### config.mk
export PLATFORM = asap7
export DESIGN_NAME = id_ex_pipe
export DESIGN_NICKNAME = d
export VERILOG_FILES = /design/src/rtl/cpu_pkg.sv /design/src/rtl/load_use_detect.sv /design/src/rtl/id_ex_pipe.sv
export SDC_FILE = /design/constraint.sdc
export NUM_CORES = 1
export LEC_CHECK = 0
export BUFFER_PORTS_ARGS = -buffer_cell BUFx2_ASAP7_75t_R
export CAP_MARGIN = 25
export CORE_MARGIN = 1.5
export CORE_UTILIZATION = 56
export CORNER = TC
export CTS_BUF_LIST = BUFx4_ASAP7_75t_R BUFx8_ASAP7_75t_R
export CTS_CLUSTER_SIZE = 12
export DETAILED_ROUTE_END_ITERATION = 16
export HOLD_SLACK_MARGIN = 6.0
export PLACE_DENSITY_LB_ADDON = 0.1
export SLEW_MARGIN = 10
export SYNTH_ARGS = -nofsm -noshare
export SYNTH_HDL_FRONTEND = slang
export SYNTH_SLANG_ARGS = --single-unit
### constraint.sdc
# times in ps, capacitances in fF
create_clock -name clk -period 650 [get_ports clk]
set_clock_uncertainty 10 [all_clocks]
set_input_delay 97.5 -clock clk [delete_from_list [all_inputs] [get_ports clk]]
set_output_delay 97.5 -clock clk [all_outputs]
set_load 2 [all_outputs]
### src/rtl/cpu_pkg.sv
// Shared constants for the 8-bit, 4-register pipelined core.
// Used by ID, EX, the forwarding unit and the ID/EX pipeline register.
//   DATA_W  : operand / immediate / PC width
//   REG_AW  : register address width
//   ALUOP_W : ALU opcode width
//   alu_op_e: ALU opcode encodings decoded in ID and executed in EX
package cpu_pkg;

    localparam int DATA_W  = 8;
    localparam int REG_AW  = 2;
    localparam int ALUOP_W = 4;

    typedef enum logic [ALUOP_W-1:0] {
        ALU_ADD  = 4'h0,
        ALU_SUB  = 4'h1,
        ALU_AND  = 4'h2,
        ALU_OR   = 4'h3,
        ALU_XOR  = 4'h4,
        ALU_SLL  = 4'h5,
        ALU_SRL  = 4'h6,
        ALU_SLT  = 4'h7,
        ALU_PASS = 4'h8
    } alu_op_e;

endpackage

### src/rtl/load_use_detect.sv
// Combinational load-use hazard detector.
// Flags a hazard when the instruction in EX is a valid load whose
// destination is a source actually read by the valid instruction in ID.
//   valid_id_i, uses_rs_i, uses_rt_i : ID instruction validity / operand use
//   rs_i, rt_i                       : ID source register addresses
//   valid_ex_i, mem_read_ex_i, rd_ex_i : EX instruction state
//   haz_o                            : load-use hazard
module load_use_detect #(
    parameter int REG_AW = cpu_pkg::REG_AW
) (
    input  logic              valid_id_i,
    input  logic              uses_rs_i,
    input  logic              uses_rt_i,
    input  logic [REG_AW-1:0] rs_i,
    input  logic [REG_AW-1:0] rt_i,
    input  logic              valid_ex_i,
    input  logic              mem_read_ex_i,
    input  logic [REG_AW-1:0] rd_ex_i,
    output logic              haz_o
);

    logic rs_match;
    logic rt_match;

    assign rs_match = uses_rs_i & (rs_i == rd_ex_i);
    assign rt_match = uses_rt_i & (rt_i == rd_ex_i);
    assign haz_o    = valid_ex_i & mem_read_ex_i & (rs_match | rt_match) & valid_id_i;

endmodule

### src/rtl/id_ex_pipe.sv
// ID/EX pipeline register with load-use bubble insertion.
// Captures decoded control, register addresses and operands from ID and
// presents them to EX. A load-use hazard loads a bubble and raises
// Stall_ID; a taken branch (Flush_EX) loads a bubble without stalling;
// Hold freezes everything.
//   clk, rst            : clock, synchronous active-high reset
//   Hold, Flush_EX      : global freeze, branch flush
//   *_ID                : decoded instruction from ID
//   *_EX                : registered instruction presented to EX
//   Stall_ID            : combinational freeze request for PC and IF/ID
//   BubbleCnt           : saturating count of hazard bubbles
module id_ex_pipe #(
    parameter int DATA_W  = cpu_pkg::DATA_W,
    parameter int REG_AW  = cpu_pkg::REG_AW,
    parameter int ALUOP_W = cpu_pkg::ALUOP_W,
    parameter int CNT_W   = 16
) (
    input  logic               clk,
    input  logic               rst,
    input  logic               Hold,
    input  logic               Flush_EX,
    input  logic               Valid_ID,
    input  logic               RegWrite_ID,
    input  logic               MemRead_ID,
    input  logic               MemWrite_ID,
    input  logic               MemToReg_ID,
    input  logic               ALUSrc_ID,
    input  logic               UsesRs_ID,
    input  logic               UsesRt_ID,
    input  logic [ALUOP_W-1:0] ALUOp_ID,
    input  logic [REG_AW-1:0]  Rs_ID,
    input  logic [REG_AW-1:0]  Rt_ID,
    input  logic [REG_AW-1:0]  Rd_ID,
    input  logic [DATA_W-1:0]  ReadData1_ID,
    input  logic [DATA_W-1:0]  ReadData2_ID,
    input  logic [DATA_W-1:0]  Imm_ID,
    input  logic [DATA_W-1:0]  PC_ID,
    output logic               Valid_EX,
    output logic               RegWrite_EX,
    output logic               MemRead_EX,
    output logic               MemWrite_EX,
    output logic               MemToReg_EX,
    output logic               ALUSrc_EX,
    output logic [ALUOP_W-1:0] ALUOp_EX,
    output logic [REG_AW-1:0]  Rs_EX,
    output logic [REG_AW-1:0]  Rt_EX,
    output logic [REG_AW-1:0]  Rd_EX,
    output logic [DATA_W-1:0]  ReadData1_EX,
    output logic [DATA_W-1:0]  ReadData2_EX,
    output logic [DATA_W-1:0]  Imm_EX,
    output logic [DATA_W-1:0]  PC_EX,
    output logic               Stall_ID,
    output logic [CNT_W-1:0]   BubbleCnt
);

    // All stored fields travel as one packed word so a bubble is simply '0.
    localparam int STAGE_W = 6 + ALUOP_W + 3 * REG_AW + 4 * DATA_W;

    logic [STAGE_W-1:0] id_bundle;
    logic [STAGE_W-1:0] stage_q;
    logic [STAGE_W-1:0] stage_d;
    logic [CNT_W-1:0]   bubble_cnt_q;
    logic [CNT_W-1:0]   bubble_cnt_d;
    logic               haz;

    assign id_bundle = {Valid_ID, RegWrite_ID, MemRead_ID, MemWrite_ID, MemToReg_ID,
                        ALUSrc_ID, ALUOp_ID, Rs_ID, Rt_ID, Rd_ID,
                        ReadData1_ID, ReadData2_ID, Imm_ID, PC_ID};

    assign {Valid_EX, RegWrite_EX, MemRead_EX, MemWrite_EX, MemToReg_EX,
            ALUSrc_EX, ALUOp_EX, Rs_EX, Rt_EX, Rd_EX,
            ReadData1_EX, ReadData2_EX, Imm_EX, PC_EX} = stage_q;

    assign BubbleCnt = bubble_cnt_q;

    load_use_detect #(
        .REG_AW (REG_AW)
    ) u_load_use_detect (
        .valid_id_i    (Valid_ID),
        .uses_rs_i     (UsesRs_ID),
        .uses_rt_i     (UsesRt_ID),
        .rs_i          (Rs_ID),
        .rt_i          (Rt_ID),
        .valid_ex_i    (Valid_EX),
        .mem_read_ex_i (MemRead_EX),
        .rd_ex_i       (Rd_EX),
        .haz_o         (haz)
    );

    // A flush discards the ID instruction upstream, so the hazard is moot
    // and the fetch redirect must not be stalled.
    assign Stall_ID = Hold | (haz & ~Flush_EX);

    always_comb begin
        stage_d      = stage_q;
        bubble_cnt_d = bubble_cnt_q;
        if (!Hold) begin
            if (Flush_EX) begin
                stage_d = '0;
            end else if (haz) begin
                stage_d = '0;
                if (bubble_cnt_q != {CNT_W{1'b1}}) begin
                    bubble_cnt_d = bubble_cnt_q + CNT_W'(1);
                end
            end else begin
                stage_d = id_bundle;
            end
        end
    end

    always_ff @(posedge clk) begin
        if (rst) begin
            stage_q      <= '0;
            bubble_cnt_q <= '0;
        end else begin
            stage_q      <= stage_d;
            bubble_cnt_q <= bubble_cnt_d;
        end
    end

endmodule
==> flow_metrics.env <==
export IMPL_status="completed"
export IMPL_hold_path_class="in2reg"
export IMPL_layout_common_cells="BUFx2, INVx1, DFFHQNx1"
export IMPL_grt_pass1_vias=2994
export IMPL_cts_tree="built"
export IMPL_drt_first_iter_violations=88
export IMPL_max_slew_worst_pin_slew_ps=153
export IMPL_net_switching_power_uw=55.8
export IMPL_ir_drop_mv=1.07
export IMPL_p_seq_share_pct=54.9
export IMPL_hold_viol_final=0
export IMPL_pwr_share_clk_pct=33.2
export IMPL_ant_nets=0
export IMPL_first_pass_iters=3
export IMPL_drt_m2_wl_um=365
export IMPL_wl_m4_um=107
export IMPL_fillers=399
export IMPL_top_layer_used="M5"
export IMPL_post_drt_wl_per_cell_um=1.82
export IMPL_io_pins=119
export IMPL_grt_max_degree=51
export IMPL_p_int_uw=165
export IMPL_wirelength_um=921
export IMPL_cts_buffers=9
export IMPL_power_switching_share_pct=25.3
export IMPL_cts_sinks=64
export IMPL_clock_root_buffer="BUFx4"
export IMPL_setup_viol=0
export IMPL_cts_hold_buf=0
export IMPL_p_per_area_nw_per_um2=4200
export IMPL_critPathRequiredTime_ps=543
export IMPL_rows=31
export IMPL_routed_via_density=6.37
export IMPL_syn_inst=328
export IMPL_path_clk_slew_ps=21
export IMPL_yosysUniqueCellTypes=24
export IMPL_wl_m3_um=391
export IMPL_utilization_pct=72.6
export IMPL_period_needed_ps=397
export IMPL_die_y_um=11.7
export IMPL_max_slew_margin_pct=52.1
export IMPL_seq_area_frac_synth_pct=44.0
export IMPL_area_growth_pct=23.8
export IMPL_die_x_um=11.7
export IMPL_drive_above_1_share_pct=46.7
export IMPL_crit_type="reg2out"
export IMPL_start_util_pct=58.7
export IMPL_pwr_share_comb_pct=11.9
export IMPL_syn_area_per_cell_um2=0.129
export IMPL_start_kind="register"
export IMPL_nNetsFinal=492
export IMPL_period_share_pct=61.2
export IMPL_overflow=0
export IMPL_drcViolationCount=0
export IMPL_vias=3219
export IMPL_rsz0062_at_grt="false"
export IMPL_timing_fmax_mhz=2520
export IMPL_clk_latency_ps=62
export IMPL_drv_slew=0
export IMPL_dp_hpwl_um=682
export IMPL_synth_area_um2=42.4
export IMPL_arrival_ps=290
export IMPL_h_tree_depth=3
export IMPL_grt_pass1_wl_um=1440
export IMPL_multi_input_area_um2=18.8
export IMPL_drv_cap=0
export IMPL_cpPeakStageDelay_ps=65
export IMPL_yosys_warnings=1
export IMPL_place_congestion=0.518
export IMPL_synth_fp_nets=382
export IMPL_clockBufferDepth=2
export IMPL_worstPathCellList="XNOR2x2, OR5x1, AO21x1, NAND2x1, BUFx2"
export IMPL_cp_slowest_cell="DFFHQNx1"
export IMPL_coreArea_um2=72.3
export IMPL_final_common_cell="BUFx2"
export IMPL_io_buffer_count=118
export IMPL_cts_resized=0
export IMPL_crit_path_max_fanout=4
export IMPL_ys_ff_latch=64
export IMPL_area_sequential_um2=18.7
export IMPL_setup_tns_ps=0
export IMPL_p_leak_uw=0.0475
export IMPL_cts_setup_buffers=0
export IMPL_die_area_um2=137
export IMPL_endpoint_kind="output pin"
export IMPL_grt_use_total_pct=8.16
export IMPL_n_antenna_cell=0
[worst max-delay path: cells and delay by family (launching register included)]
family | cells | cell delay [ps]
simple gates | 2 | 70
compound gates | 1 | 30
buf+inv | 1 | 24
flops | 1 | 65
xor+xnor | 1 | 40
[cells in the mapped netlist, drive strengths merged]
library cell / number / area (µm²)
AOI21: 3 / 0.350
AO21: 13 / 1.14
NOR2: 3 / 0.262
OAI21: 5 / 0.583
OA211: 7 / 0.816
OA21: 1 / 0.102
OR4: 7 / 0.714
AND4: 1 / 0.117
INV: 72 / 3.15
XNOR2: 4 / 0.642
BUF: 20 / 1.84
DFFHQN: 64 / 18.7
NAND2: 4 / 0.350
AO22: 48 / 6.30
AO31: 4 / 0.933
AND3: 9 / 0.802
NOR3: 1 / 0.160
OR5: 3 / 0.350
AND2: 49 / 4.29
OR2: 5 / 0.437
OR3: 5 / 0.437
[cells by family after synthesis]
| group | after synthesis | share of synthesized area, % |
|---|---|---|
| compound gates | 81 | 24.1 |
| xor+xnor | 4 | 1.51 |
| simple gates | 87 | 18.7 |
| flops | 64 | 44.0 |
| buf+inv | 92 | 11.8 |
[stage by stage]
stage / worst slack (ps) / hold slack, ps / std cells / power, µW / instance area (µm²)
final: 253 / 40.7 / 505 / 221 / 52.5
after global routing: 240 / 39.1 / 505 / 227 / 52.5
after CTS: 250 / 39.0 / 505 / 222 / 52.5
after detailed placement: 262 / 47.5 / 489 / 152 / 51.1
after global placement: 262 / 46.3 / 489 / 152 / 51.1
after floorplan: 313 / 43.6 / 328 / 143 / 42.4
[metal layers]
layer  up-vias  track usage [%]
M7           -                0
M6           0                0
M5           0             3.59
M4          60             3.86
M3         212             14.7
M2        1652             18.1
M1        1295                -
[layout make-up]
cell class	count	share of cell area, %
multi-input cells	172	35.7
clock buffers	10	1.94
clock inverters	6	0.805
flip-flops and latches	64	35.5
inverters	72	6.00
repair buffers	119	16.5
well taps	62	3.44
[state kept, by name (all words and copies together) (netlist names)]
| register | flops |
|---|---|
| BubbleCnt | 16 |
| stage_q | 48 |
[path summary, 6_finish.rpt]
check                                endpoint          start  cells past startpoint  slack [ps]
worst max-delay path                 Stall_ID    stage_q[32]                      5         253
worst min-delay path            BubbleCnt[15]            rst                      2          41
worst max register to register  BubbleCnt[15]    stage_q[32]                      5         313
worst min register to register  BubbleCnt[11]  BubbleCnt[11]                      1          47
[power by group through the flow]
stage                     Clock, µW  Combinational (µW)  Sequential (µW)
after floorplan                   0                17.0              126
after CTS                      74.2                26.5              121
after global placement            0                26.1              126
after global routing           78.0                27.8              121
final                          73.3                26.2              121
after detailed placement          0                26.3              126
Power figures use the tool's default switching activity.
